## src/rtl/sram_port_arbiter.sv

```systemverilog
// Two-requester arbiter for one single-port SRAM shared by instruction fetch
// (read-only) and the MEM stage (load/store). MEM has fixed priority over IF.
// Each access holds the SRAM signals for RAM_LAT cycles, then returns data with
// a one-cycle ready pulse in a RESP bubble cycle before the next grant.
module sram_port_arbiter #(
  parameter int RAM_LAT = 2,
  parameter int ADDR_W  = 32,
  parameter int DATA_W  = 32
) (
  input  logic                  clk,
  input  logic                  rst,
  input  logic                  if_req_i,
  input  logic [ADDR_W-1:0]     if_addr_i,
  output logic [DATA_W-1:0]     if_rdata_o,
  output logic                  if_ready_o,
  input  logic                  mem_req_i,
  input  logic                  mem_we_i,
  input  logic [ADDR_W-1:0]     mem_addr_i,
  input  logic [DATA_W-1:0]     mem_wdata_i,
  input  logic [DATA_W/8-1:0]   mem_sel_i,
  output logic [DATA_W-1:0]     mem_rdata_o,
  output logic                  mem_ready_o,
  input  logic                  flush_i,
  output logic                  sram_ce_o,
  output logic                  sram_we_o,
  output logic [ADDR_W-1:0]     sram_addr_o,
  output logic [DATA_W-1:0]     sram_wdata_o,
  output logic [DATA_W/8-1:0]   sram_sel_o,
  input  logic [DATA_W-1:0]     sram_rdata_i,
  output logic                  stallreq_o
);

  localparam int SEL_W = DATA_W / 8;
  // Counter value seen in the final access cycle (RAM_LAT is 1..15).
  localparam logic [3:0] LAST_CNT = 4'(RAM_LAT - 1);

  typedef enum logic [1:0] {IDLE, ACCESS, RESP} state_t;
  typedef enum logic [1:0] {OWN_NONE, OWN_IF, OWN_MEM} owner_t;

  state_t              state_reg;
  state_t              state_next;
  owner_t              owner_reg;
  logic [3:0]          cnt_reg;
  logic                kill_reg;
  logic                grant_mem;
  logic                grant_if;
  logic                last_cnt;

  logic                sram_ce_reg;
  logic                sram_we_reg;
  logic [ADDR_W-1:0]   sram_addr_reg;
  logic [DATA_W-1:0]   sram_wdata_reg;
  logic [SEL_W-1:0]    sram_sel_reg;
  logic [DATA_W-1:0]   if_rdata_reg;
  logic [DATA_W-1:0]   mem_rdata_reg;
  logic                if_ready_reg;
  logic                mem_ready_reg;

  assign last_cnt = (cnt_reg == LAST_CNT);

  // State register.
  always_ff @(posedge clk or negedge rst) begin
    if (!rst) begin
      state_reg <= IDLE;
    end else begin
      state_reg <= state_next;
    end
  end

  // Next-state logic and fixed-priority grant (MEM first, grants only in IDLE).
  always_comb begin
    state_next = state_reg;
    grant_mem  = 1'b0;
    grant_if   = 1'b0;
    case (state_reg)
      IDLE: begin
        if (mem_req_i) begin
          grant_mem  = 1'b1;
          state_next = ACCESS;
        end else if (if_req_i) begin
          grant_if   = 1'b1;
          state_next = ACCESS;
        end
      end
      ACCESS: begin
        if (last_cnt) state_next = RESP;
      end
      RESP: begin
        state_next = IDLE;
      end
      default: state_next = IDLE;
    endcase
  end

  // Datapath: latch the granted request, time the access, capture read data
  // and raise the owner's ready pulse for the RESP cycle.
  always_ff @(posedge clk or negedge rst) begin
    if (!rst) begin
      owner_reg      <= OWN_NONE;
      cnt_reg        <= 4'd0;
      kill_reg       <= 1'b0;
      sram_ce_reg    <= 1'b0;
      sram_we_reg    <= 1'b0;
      sram_addr_reg  <= '0;
      sram_wdata_reg <= '0;
      sram_sel_reg   <= '0;
      if_rdata_reg   <= '0;
      mem_rdata_reg  <= '0;
      if_ready_reg   <= 1'b0;
      mem_ready_reg  <= 1'b0;
    end else begin
      if_ready_reg  <= 1'b0;
      mem_ready_reg <= 1'b0;
      case (state_reg)
        IDLE: begin
          kill_reg <= 1'b0;
          cnt_reg  <= 4'd0;
          if (grant_mem) begin
            owner_reg      <= OWN_MEM;
            sram_ce_reg    <= 1'b1;
            sram_we_reg    <= mem_we_i;
            sram_addr_reg  <= mem_addr_i;
            sram_wdata_reg <= mem_wdata_i;
            sram_sel_reg   <= mem_sel_i;
          end else if (grant_if) begin
            // Fetches are always full-word reads.
            owner_reg      <= OWN_IF;
            sram_ce_reg    <= 1'b1;
            sram_we_reg    <= 1'b0;
            sram_addr_reg  <= if_addr_i;
            sram_wdata_reg <= '0;
            sram_sel_reg   <= '1;
          end
        end
        ACCESS: begin
          cnt_reg <= cnt_reg + 4'd1;
          if (owner_reg == OWN_IF && flush_i) kill_reg <= 1'b1;
          if (last_cnt) begin
            sram_ce_reg <= 1'b0;
            sram_we_reg <= 1'b0;
            if (owner_reg == OWN_MEM) begin
              mem_rdata_reg <= sram_we_reg ? '0 : sram_rdata_i;
              mem_ready_reg <= 1'b1;
            end else if (owner_reg == OWN_IF) begin
              if_rdata_reg  <= sram_rdata_i;
              // A flush in this final cycle must also suppress the pulse.
              if_ready_reg  <= ~(kill_reg | flush_i);
            end
          end
        end
        RESP: begin
          owner_reg <= OWN_NONE;
          kill_reg  <= 1'b0;
        end
        default: begin
          owner_reg <= OWN_NONE;
        end
      endcase
    end
  end

  assign sram_ce_o    = sram_ce_reg;
  assign sram_we_o    = sram_we_reg;
  assign sram_addr_o  = sram_addr_reg;
  assign sram_wdata_o = sram_wdata_reg;
  assign sram_sel_o   = sram_sel_reg;
  assign if_rdata_o   = if_rdata_reg;
  assign mem_rdata_o  = mem_rdata_reg;
  assign if_ready_o   = if_ready_reg;
  assign mem_ready_o  = mem_ready_reg;

  assign stallreq_o = (mem_req_i & ~mem_ready_reg) | (if_req_i & ~if_ready_reg);

endmodule

```

## config.mk

```make
export PLATFORM = asap7
export DESIGN_NAME = sram_port_arbiter
export DESIGN_NICKNAME = d
export VERILOG_FILES = /design/src/rtl/sram_port_arbiter.sv
export SDC_FILE = /design/constraint.sdc
export NUM_CORES = 1
export LEC_CHECK = 0
export BUFFER_PORTS_ARGS = -buffer_cell BUFx2_ASAP7_75t_R
export CORE_ASPECT_RATIO = 0.6
export CORE_UTILIZATION = 48
export CORNER = TC
export CTS_BUF_LIST = BUFx8_ASAP7_75t_R
export DETAILED_ROUTE_END_ITERATION = 8
export HOLD_SLACK_MARGIN = 15.0
export PLACE_DENSITY_LB_ADDON = 0.2
export SLEW_MARGIN = 0
export SYNTH_ARGS = -nofsm -noshare
export SYNTH_HDL_FRONTEND = slang
export SYNTH_SLANG_ARGS = --single-unit
```

## constraint.sdc

```tcl
# times in ps, capacitances in fF
create_clock -name clk -period 230 [get_ports clk]
set_input_delay 11.5 -clock clk [delete_from_list [all_inputs] [get_ports clk]]
set_output_delay 11.5 -clock clk [all_outputs]
set_load 0.5 [all_outputs]
```

; Yosys cells after proc, flatten, opt, wreduce, memory -nomap -nowiden
; Index checks and enable logic that the tools add are counted.
[word_totals]
register_bits = 145
in_bits = 138
output_inout_bits = 137
[classes]
n_addsub = 1
eq_ne = 9
n_mux = 36
n_bitwise = 9
n_reduce_logical = 13
[ops]
columns = op, count
row1 = $mux 32, 5
row2 = $mux 1, 18
row3 = $mux 2, 5
row4 = $mux 4, 2
row5 = $pmux 2 s2, 2
row6 = $pmux 4 s2, 1
row7 = $reduce_and 2->1, 4
row8 = $ne 3x3->1 const B, 2
row9 = $pmux 1 s2, 3
row10 = $reduce_and 3->1, 2
row11 = $reduce_bool 2->1, 3
row12 = $not 1->1, 5
row13 = $add 4x1->4 const B, 1
row14 = $eq 2x1->1 const B, 2
row15 = $eq 2x2->1 const B, 2
row16 = $eq 4x1->1 const B, 1
row17 = $ne 2x2->1 const B, 2
row18 = $reduce_and 4->1, 1
row19 = $and 1x1->1, 2
row20 = $logic_not 2->1, 1
row21 = $or 1x1->1, 2
row22 = $reduce_or 2->1, 1
row23 = $logic_and 1x1->1, 1

; Depth between registers and ports, before layout
; Gate-level depths: netlist of run 1.
[logic_depth]
depth_word = 6
mapped_depth = 7
mapped_depth_nobuf = 4

; Least setup slack after synthesis of run 1
; Ideal clock, no wire load.
[synth_path]
path_kind = register -> register
from = register cnt_reg[0]
to = register mem_rdata_reg[22], in the netlist mem_rdata_o[22]
t_arrival_ps = 232.6
required_time_ps = 211.3
path_slack_ps = -21.3
path_stages_with_launch = 7
n_path_buf = 2
cell_sequence = DFFASRHQNx1 -> INVx2 -> AND4x1 -> BUFx6f -> AND4x2 -> BUFx6f -> AO21x2
[synth_between]
elab_chain_cells = 2
[synth_lines]
columns = item, line_no
row1 = from (decl), 43  ; logic [3:0] cnt_reg;
row2 = from (signal assigned), 136  ; cnt_reg <= cnt_reg + 4'd1;
row3 = $eq 4x1->1, 59  ; assign last_cnt = (cnt_reg == LAST_CNT);
row4 = $reduce_and 3->1 (no line), n/a
row5 = to (signal assigned), 142  ; mem_rdata_reg <= sram_we_reg ? '0 : sram_rdata_i;
row6 = to (decl), 55  ; logic [DATA_W-1:0] mem_rdata_reg;
; No other way between the ends.
; A chain may end at the register's enable or synchronous reset.

; Worst setup path after layout of run 1
[layout_path]
from = register cnt_reg[0]
to = register mem_rdata_reg[24], in the netlist mem_rdata_o[24]
; Same word-level chain as after synthesis.

==> results of run 1 <==
layer usage:
metal / up-vias / wire, um / GRT usage [%]
M1: 3567 / - / -
M7: - / 0 / 0
M5: 4 / 161 / 4.26
M4: 195 / 509 / 5.32
M3: 1014 / 1460 / 25.6
M2: 5133 / 947 / 28.9
M6: 0 / 4 / 0
stage by stage:
stage	setup TNS, ps	std cells	setup slack (ps)	hold slack (ps)	utilization [%]
3_5_place_dp	-649	1164	-11.2	35.2	63.8
3_3_place_gp	-515	1164	-11.6	35.1	63.8
6_report	-1013	1524	-16.9	15.2	79.1
5_1_grt	-1872	1524	-22.6	15.2	79.1
4_1_cts	-597	1444	-13.7	-12.2	75.3
2_1_floorplan	-571	820	-18.9	-9.66	-
where the power goes:
group          total [mW]  internal, mW  switching [mW]
Sequential           1.26          1.15           0.108
Clock               0.593         0.290           0.303
Combinational        2.16          1.20           0.957
area by class of cell:
type | instances | share of cell area [%]
tap | 80 | 1.48
clock inverter | 14 | 0.705
sequential | 145 | 35.0
multi-input combinational | 327 | 20.4
tie | 145 | 4.03
inverter | 152 | 4.27
clock buffer | 18 | 2.00
timing repair buffer | 643 | 32.1
critical path: stages (launching register included):
cell and delay (ps):
DFFASRHQNx1 66, BUFx3 27, OR5x1 57, BUFx6f 30, OA21x2 29, AO21x2 25
layout by cell type (no fill, tap or decap), types with 2 or more instances in the layout:
| cell type | n |
|---|---|
| AND2x2 | 33 |
| AND3x1 | 36 |
| AND4x1 | 2 |
| AND4x2 | 3 |
| AO21x1 | 75 |
| AO21x2 | 29 |
| AO22x1 | 2 |
| AO32x1 | 33 |
| AOI21x1 | 2 |
| AOI22x1 | 4 |
| BUFx12f | 3 |
| BUFx2 | 567 |
| BUFx3 | 38 |
| BUFx4f | 2 |
| BUFx6f | 31 |
| BUFx8 | 18 |
| DFFASRHQNx1 | 145 |
| INVx1 | 150 |
| INVx2 | 4 |
| INVx3 | 5 |
| INVx4 | 5 |
| NAND2x1 | 3 |
| OA21x2 | 97 |
| OAI21x1 | 2 |
| TIEHIx1 | 145 |
kinds of logic after synthesis:
| group | synth area share, % |
|---|---|
| other cells | 0.0444 |
| compound gates | 25.1 |
| simple gates | 7.41 |
| flops | 55.8 |
| buf+inv | 11.6 |
path summary, 6_finish.rpt:
kind | start | end | slack, ps | cells past startpoint
hold reg to reg | sram_sel_o[2] | sram_sel_o[2] | 60 | 1
setup reg to reg | cnt_reg[0] | mem_rdata_o[24] | -17 | 5
hold / removal | sram_rdata_i[17] | if_rdata_o[17] | 15 | 5
setup / recovery | cnt_reg[0] | mem_rdata_o[24] | -17 | 5
min in group asynchronous | rst | if_rdata_o[13] | 26 | 5
max in group asynchronous | rst | sram_addr_o[1] | 129 | 5
synthesized netlist by cell type (all sizes together):
library cell  number  area share [%]
OR2                1           0.089
AOI21              2            0.24
AND4               5            0.53
AO32              33             3.9
OA211              1            0.12
BUF               51             4.8
AND2              34             3.0
TIEHI              1           0.044
DFFASRHQN        145              56
OAI21              2            0.24
AOI22              4            0.59
INV              152             6.8
AND3              36             3.2
NAND2              4            0.36
OA21              97              10
AO22               2            0.27
OR5                1            0.12
AO21             104             9.7
NOR2               1           0.089
timing repair:
item                                    CTS  global route
gates cloned                              1             9
hold buffers                            242            84
endpoints found under the setup margin   95           131
resized for setup                        12            29
endpoints found under the hold margin   174            71
pin swaps                                 2            50
setup buffers                             5            17
==> Flow_metrics.wiki, run 1 <==
{| class="wikitable"
! Metric !! Value
|-
| Detail-routed net length per standard cell || around 2 um
|-
| Clk root buf || BUFx8
|-
| Starting Density || roughly half
|-
| Port Buffers || 274
|-
| Die Outline Area || between 200 and 300 um2
|-
| FF+latch area || 55.0 um2
|-
| Source-to-sink clock delay at the later pin of the worst-skew pair || around 63 ps
|-
| ANT cells || 0
|-
| Area of the placeable core || 199 um2
|-
| Setup CP Type || reg -> reg
|-
| Post-Synthesis Cell Area || 98.4 um2
|-
| Number of buffers inserted during clock tree synthesis || 17
|-
| MaxCap Viol Count || 0
|-
| Worst hold path class || in -> reg
|-
| Post-Syn Area per Cell || 0.146 um2
|-
| Result of the run || finished with violations
|-
| Clock tree from TritonCTS || built
|-
| Routability congestion estimate || 0.580
|-
| First-pass iteration count of the detailed router || 4
|-
| Number of levels the H-tree was split into || 4
|-
| Count of state elements after synthesis || ~150
|-
| Number of ports placed on the die boundary || 275
|-
| Slew Viols, Final || 0
|-
| Layout Cell Area excl Fill || 157 um2
|-
| Wire length of the first global-routing pass || 4.39 mm
|-
| Grt ovf || 0
|-
| Data arrival time at the worst-slack endpoint || 303 ps
|-
| Cell area after placement || 127 um2
|-
| Number of buffers on the longest clock path || 2
|-
| Wire length after detailed routing || 3.08 mm
|-
| First-iteration detailed-routing DRC count || 311
|-
| Die height || between 10 and 15 um
|-
| YS warnings || 1
|-
| Kind of capture point of the worst setup path || flop
|-
| Count of antenna-violating nets left after detailed routing || 0
|-
| Standard-cell rows || 40
|-
| Maximum vdd drop || 8.54 mV
|-
| Final Power || 4.01 mW
|-
| Total leakage power || 121 nW
|-
| RSZ-0062 raised after global routing || yes
|-
| Net total in the final layout || 1569
|-
| Vias in the first global route || 8902
|-
| Routed vias || 9913
|-
| Number of hold-slack violations in the final timing report || 0
|-
| Fraction of the cycle the final worst path needs || 107%
|-
| Failing checks || negative setup slack
|-
| Overall track demand over capacity in global routing || 12.9%
|-
| Part of the Yosys area used for sequential elements || 55.8%
|-
| Slew at the pin closest to its max-slew limit || 169 ps
|-
| Top fanout value on the critical path || 17
|-
| Fraction of layout cells with a size suffix above 1 || between 50% and 60%
|-
| Time the worst path needs with I/O delays and setup || 247 ps
|-
| Yosys cell types || 24
|-
| Total area of multi-input combinational cells || 32.1 um2
|-
| Detailed-placement wirelength estimate || 1.85 mm
|-
| Slew margin rel. || 47.1%
|-
| Area growth from synthesis to final layout || 59.8%
|-
| Power density normalized to cell area || 25500 mW/mm2
|-
| Data required time at the worst endpoint || ~290 ps
|-
| Cell count after synthesis || 676
|-
| Die extent in x || 20.5 um
|-
| Post-DR vias/cell || 6.50
|-
| Fmax || 4.05 GHz
|-
| # setup viols final || approximately 110
|-
| Remaining routing DRC violations || 0
|-
| Largest net degree at the start of global routing || 38
|-
| Fin Clk Skew || 4.14 ps
|-
| Number of sinks driven by the clock tree || 145
|-
| Min setup slack post-route || -16.9 ps
|-
| Number of filler instances in the final layout || 913
|-
| Worst setup SP type || flop
|-
| Clock slew seen by the registers of the worst setup and hold paths || 17 ps
|}
Power figures use the tool's default switching activity.
==> inputs of run 2 (changes only) <==
--- a/config.mk
+++ b/config.mk
@@ -17,3 +17,4 @@
 export SYNTH_ARGS = -nofsm -noshare
 export SYNTH_HDL_FRONTEND = slang
 export SYNTH_SLANG_ARGS = --single-unit
+export TNS_END_PERCENT = 5
==> Flow_metrics.wiki, run 2 (synthesis results as in run 1) <==
{| class="wikitable"
! Metric !! Value
|-
| Seq pwr share || 32.5%
|-
| Highest-delay cell along the critical path || DFFASRHQNx1
|-
| Final Power || 3.89 mW
|-
| Remaining routing DRC violations || 0
|-
| Clock share of power || 15.9%
|-
| Fin Clk Skew || about 3.7 ps
|-
| Final Core Density || 78.4%
|-
| Total leakage power || 117 nW
|-
| Data required time at the worst endpoint || 286 ps
|-
| Area of the placeable core || roughly 200 um2
|-
| Top fanout value on the critical path || 19
|-
| Number of buffers on the longest clock path || 2
|-
| Min-Delay Startpoint || sram_rdata_i[30]
|-
| Cells on worst reg2reg path || 5
|-
| Setup slack, reg-to-reg || -13 ps
|-
| Count of antenna-violating nets left after detailed routing || 0
|-
| Maximum vdd drop || 9.22 mV
|-
| End of the worst register-to-register path || mem_rdata_o[9]
|-
| Port Buffers || ~270
|-
| Vias in the first global route || 8767
|-
| ANT cells || 0
|-
| Kind of capture point of the worst setup path || flop
|-
| Worst hold path class || in -> reg
|-
| Cells after DPL || 1169
|-
| Slew at the pin closest to its max-slew limit || 160 ps
|-
| Worst setup SP type || flop
|-
| Slew margin rel. || 50.0%
|-
| Number of hold-slack violations in the final timing report || 0
|-
| Number of cells traversed by the worst hold path || 5
|-
| Routability congestion estimate || 0.574
|-
| Net switching power || 1.30 mW
|-
| Cell class contributing the biggest share of worst-path delay || flip-flops
|-
| Min setup slack post-route || -12.7 ps
|-
| First-iteration detailed-routing DRC count || 228
|-
| Die extent in x || 20.5 um
|-
| Post-DR vias/cell || 6.41
|-
| First-pass iteration count of the detailed router || 4
|-
| Time the worst path needs with I/O delays and setup || 243 ps
|-
| Routed vias || between 9000 and 10000
|-
| Wire length of the first global-routing pass || 4.33 mm
|-
| Number of levels the H-tree was split into || 4
|-
| Overall track demand over capacity in global routing || between 10% and 20%
|-
| Data arrival time at the worst-slack endpoint || 298 ps
|-
| Final Instance Count excl. Fillers || 1520
|-
| Slew Viols, Final || 0
|-
| RSZ-0062 raised after global routing || yes
|-
| Top library cells by usage in the layout, fill and taps aside || BUFx2 (589), INVx1 (150), DFFASRHQNx1 (145), TIEHIx1 (145), OA21x2 (97)
|-
| Number of ports placed on the die boundary || 275
|-
| Source-to-sink clock delay at the later pin of the worst-skew pair || 62 ps
|-
| Switching Share || 33.5%
|-
| Number of buffers inserted during clock tree synthesis || 17
|-
| Worst min-delay path endpoint || if_rdata_o[30]
|-
| Cell area after placement || 128 um2
|-
| Clock tree from TritonCTS || built
|-
| Grt ovf || 0
|-
| Largest net degree at the start of global routing || 46
|-
| Clk root buf || BUFx8
|-
| Area growth from synthesis to final layout || 58.4%
|-
| Number of sinks driven by the clock tree || 145
|-
| Die height || 13.1 um
|-
| Power density normalized to cell area || around 25000 mW/mm2
|-
| Fmax || 4.12 GHz
|-
| Buffer and inverter count on the worst path || 2
|-
| Logic pwr share || 51.6%
|-
| Detailed-placement wirelength estimate || 1.84 mm
|-
| Net total in the final layout || between 1500 and 2000
|-
| Design internal power || 2.58 mW
|-
| MaxCap Viol Count || 0
|-
| Layout Cell Area excl Fill || 156 um2
|-
| Die Outline Area || 268 um2
|-
| Fraction of the cycle the final worst path needs || 106%
|-
| # setup viols final || 96
|-
| Setup CP Type || reg -> reg
|-
| Result of the run || finished with violations
|-
| Detail-routed net length per standard cell || around 1.9 um
|-
| Clock slew seen by the registers of the worst setup and hold paths || 16 ps
|-
| Delay of the slowest cell on the worst path || 65 ps
|-
| Series of cell instances along the critical path || BUFx3 > OR5x1 > BUFx6f > OA21x2 > AO21x2
|-
| Number of filler instances in the final layout || 868
|-
| Most common cell after layout, fill and taps aside || BUFx2
|-
| Fraction of layout cells with a size suffix above 1 || between 50% and 60%
|-
| Reg2reg start || cnt_reg[0]
|-
| Failing checks || negative setup slack
|-
| Wire length after detailed routing || 2.95 mm
|-
| Final hold slack || 17.2 ps
|-
| Starting Density || around 49%
|-
| Standard-cell rows || 40
|}
==> run 2: worst register-to-register path, stage delays in order (launching register included) <==
cell and delay (ps):
DFFASRHQNx1 65, BUFx3 26, OR5x1 58, BUFx6f 33
OA21x2 30, AO21x2 25
==> run 2: final cells by class <==
class	count	area, um2	share of cell area [%]
Clock buffer	22	3.85	2.47
Clock inverter	10	0.700	0.449
Inverter	152	6.71	4.30
Multi-Input combinational cell	327	32.1	20.6
Sequential cell	145	55.0	35.3
Tap cell	80	2.33	1.50
Tie cell	145	6.34	4.07
Timing Repair Buffer	639	48.9	31.4
==> run 2: worst max path at each step <==
stage / from / end / slack (ps) / cells past startpoint
after floorplan: cnt_reg[0] / mem_rdata_o[22] / -19 / 6
after global placement: cnt_reg[0] / mem_rdata_o[23] / -10 / 5
after detailed placement: state_reg[0] / sram_addr_o[19] / -12 / 6
after CTS: cnt_reg[0] / mem_rdata_o[6] / -12 / 5
after global routing: cnt_reg[0] / mem_rdata_o[9] / -19 / 5
final: cnt_reg[0] / mem_rdata_o[9] / -13 / 5
==> run 2: metal layers <==
metal / wire length, um / global-route usage (%) / share of wire [%]
M6: 0 / 0 / 0
M5: 162 / 4.55 / 5.5
M7: 0 / 0 / 0
M3: 1410 / 25.3 / 48
M4: 456 / 5.00 / 15
M2: 912 / 28.5 / 31
==> run 2: repair_timing <==
item | in CTS | in global routing
hold buffers | 242 | 74
resized for setup | 10 | 3
setup buffers | 2 | 0
pin swaps | 19 | 47
gates cloned | 1 | 0
setup endpoints to repair | 96 | 134
hold endpoints to repair | 173 | 72
==> run 2: power groups by stage <==
| stage | clock [mW] | combinational [mW] | sequential (mW) |
|---|---|---|---|
| floorplan | 0 | 1.26 | 1.26 |
| global placement | 0 | 1.83 | 1.27 |
| detailed placement | 0 | 1.84 | 1.28 |
| CTS | 0.619 | 1.96 | 1.26 |
| global route | 0.645 | 2.10 | 1.28 |
| finish | 0.617 | 2.01 | 1.26 |
==> run 2: metrics by stage <==
step / worst slack, ps / setup TNS, ps
2_1_floorplan: -18.9 / -685
3_3_place_gp: -9.97 / -483
3_5_place_dp: -11.7 / -569
4_1_cts: -12.0 / -404
5_1_grt: -19.0 / -1158
6_report: -12.7 / -549
==> inputs of run 3 (changes only) <==
--- a/config.mk
+++ b/config.mk
@@ -6,8 +6,10 @@
 export NUM_CORES = 1
 export LEC_CHECK = 0
 export BUFFER_PORTS_ARGS = -buffer_cell BUFx2_ASAP7_75t_R
+export CELL_PAD_IN_SITES_DETAIL_PLACEMENT = 2
+export CELL_PAD_IN_SITES_GLOBAL_PLACEMENT = 2
 export CORE_ASPECT_RATIO = 0.6
-export CORE_UTILIZATION = 48
+export CORE_UTILIZATION = 30
 export CORNER = TC
 export CTS_BUF_LIST = BUFx8_ASAP7_75t_R
 export DETAILED_ROUTE_END_ITERATION = 8
==> Flow_metrics.wiki, run 3 (synthesis results as in run 1) <==
{| class="wikitable"
! Metric !! Value
|-
| Worst hold path class || in -> reg
|-
| Slew Viols, Final || 0
|-
| Fraction of layout cells with a size suffix above 1 || between 50% and 60%
|-
| Data required time at the worst endpoint || 288 ps
|-
| Clock slew seen by the registers of the worst setup and hold paths || between 15 and 20 ps
|-
| Largest net degree at the start of global routing || 44
|-
| Top fanout value on the critical path || 15
|-
| Number of buffers on the longest clock path || 2
|-
| ANT cells || 0
|-
| Number of cells traversed by the worst hold path || 5
|-
| Slew margin rel. || about 62%
|-
| Kind of capture point of the worst setup path || flop
|-
| Number of hold-slack violations in the final timing report || 0
|-
| End of the worst register-to-register path || mem_rdata_o[22]
|-
| First-iteration detailed-routing DRC count || approximately 120
|-
| Global-route M3 utilization || 21.7%
|-
| Reg2reg start || state_reg[0]
|-
| Worst min-delay path endpoint || sram_addr_o[25]
|-
| Clk root buf || BUFx8
|-
| Number of sinks driven by the clock tree || around 150
|-
| Wire length of the first global-routing pass || 5.34 mm
|-
| Result of the run || finished with violations
|-
| M2 Use GR || 21.6%
|-
| MaxCap Viol Count || 0
|-
| Total leakage power || 118 nW
|-
| Grt ovf || 0
|-
| Net total in the final layout || roughly 1600
|-
| Die extent in x || 25.4 um
|-
| Standard-cell rows || 51
|-
| Time the worst path needs with I/O delays and setup || about 250 ps
|-
| Die height || 16.0 um
|-
| Final Power || 3.93 mW
|-
| Most common cell after layout, fill and taps aside || BUFx2
|-
| Vias in the first global route || about 9500
|-
| Worst setup path startpoint || state_reg[0]
|-
| Remaining routing DRC violations || 0
|-
| Number of buffers inserted during clock tree synthesis || 17
|-
| Failing checks || negative setup slack
|-
| RSZ-0062 raised after global routing || yes
|-
| Fmax || 3.96 GHz
|-
| Post-DR vias/cell || ~6.4
|-
| Setup CP Type || reg -> reg
|-
| Detail-routed net length per standard cell || 2.54 um
|-
| Source-to-sink clock delay at the later pin of the worst-skew pair || roughly 64 ps
|-
| Top library cells by usage in the layout, fill and taps aside || BUFx2 (593), INVx1 (152), DFFASRHQNx1 (145), TIEHIx1 (145), OA21x2 (97)
|-
| Port Buffers || 274
|-
| Cells on worst reg2reg path || 5
|-
| Min setup slack post-route || -22.6 ps
|-
| Setup slack, reg-to-reg || -23 ps
|-
| Slew at the pin closest to its max-slew limit || roughly 120 ps
|-
| Area growth from synthesis to final layout || 59.5%
|-
| Detailed-placement wirelength estimate || 2.21 mm
|-
| Fin Clk Skew || 3.98 ps
|-
| Number of levels the H-tree was split into || 4
|-
| Starting Density || between 30 and 40%
|-
| Power density normalized to cell area || between 20000 and 25000 mW/mm2
|-
| Min-Delay Startpoint || mem_addr_i[25]
|-
| Clock tree from TritonCTS || built
|-
| GR peak layer || M3
|-
| Fraction of the cycle the final worst path needs || 110%
|-
| Data arrival time at the worst-slack endpoint || 311 ps
|-
| Wire length after detailed routing || 3.94 mm
|-
| Worst setup SP type || flop
|-
| Routed vias || 9963
|-
| GR M4 Demand/Resource || 3.88%
|-
| # setup viols final || about 130
|-
| Die Outline Area || 407 um2
|-
| First-pass iteration count of the detailed router || 4
|-
| Area of the placeable core || 321 um2
|-
| Count of antenna-violating nets left after detailed routing || 0
|-
| Number of ports placed on the die boundary || 275
|-
| Overall track demand over capacity in global routing || 10.5%
|-
| Routability congestion estimate || 0.542
|-
| Place WS || -19.9 ps
|-
| Maximum vdd drop || 6.93 mV
|}
[run 3: worst max-delay path, stage by stage, from the launching register on]
cell and delay (ps):
DFFASRHQNx1 67, BUFx3 27, OR5x1 60, BUFx6f 31, OA21x2 30, AO21x2 25
[run 3: area by class of cell]
type / instances / area, um2
Clock buffer: 20 / 3.50
Clock inverter: 9 / 0.539
Fill cell: 2291 / 164
Inverter: 152 / 6.71
Multi-Input combinational cell: 327 / 32.1
Sequential cell: 145 / 55.0
Tap cell: 102 / 2.97
Tie cell: 145 / 6.34
Timing Repair Buffer: 650 / 49.9
[run 3: layer usage]
layer | part of all wire [%] | routed length (um) | vias up
M4 | 7.5 | 294 | 220
M2 | 36 | 1400 | 5560
M3 | 51 | 2020 | 605
M1 | - | - | 3578
M7 | 0 | 0 | -
M5 | 5.7 | 224 | 0
M6 | 0 | 0 | 0
[run 3: worst max-delay path by stage]
stage                                 end  slack [ps]  depth (start not counted)
final                     mem_rdata_o[22]         -23                          5
after global routing      mem_rdata_o[22]         -31                          5
after CTS                  mem_rdata_o[4]         -23                          5
after detailed placement   mem_rdata_o[9]         -20                          5
after global placement     mem_rdata_o[9]         -17                          5
after floorplan           mem_rdata_o[22]         -19                          6
[run 3: stage by stage]
| stage | area, um2 | setup TNS [ps] | hold WS (ps) | util (%) | instances |
|---|---|---|---|---|---|
| after floorplan | 105 | -685 | -9.66 | - | 820 |
| after global placement | 128 | -1523 | 28.2 | 40.0 | 1194 |
| after detailed placement | 128 | -1641 | 29.7 | 40.0 | 1194 |
| after CTS | 151 | -1461 | -6.87 | 46.9 | 1468 |
| after global routing | 157 | -2568 | 13.8 | 48.9 | 1550 |
| final | 157 | -1591 | 17.9 | 48.9 | 1550 |
[run 3: timing repair]
item,in CTS,in global routing
hold buffers,245,75
gates cloned,0,2
setup buffers,0,6
hold endpoints to repair,247,73
resized for setup,4,12
pin swaps,52,6
setup endpoints to repair,134,134
[run 3: where the power goes]
part	switching [mW]	leakage [nW]	total, mW	internal (mW)
logic	0.967	88.8	2.07	1.10
clock network	0.280	5.26	0.584	0.303
registers	0.120	24.0	1.27	1.15
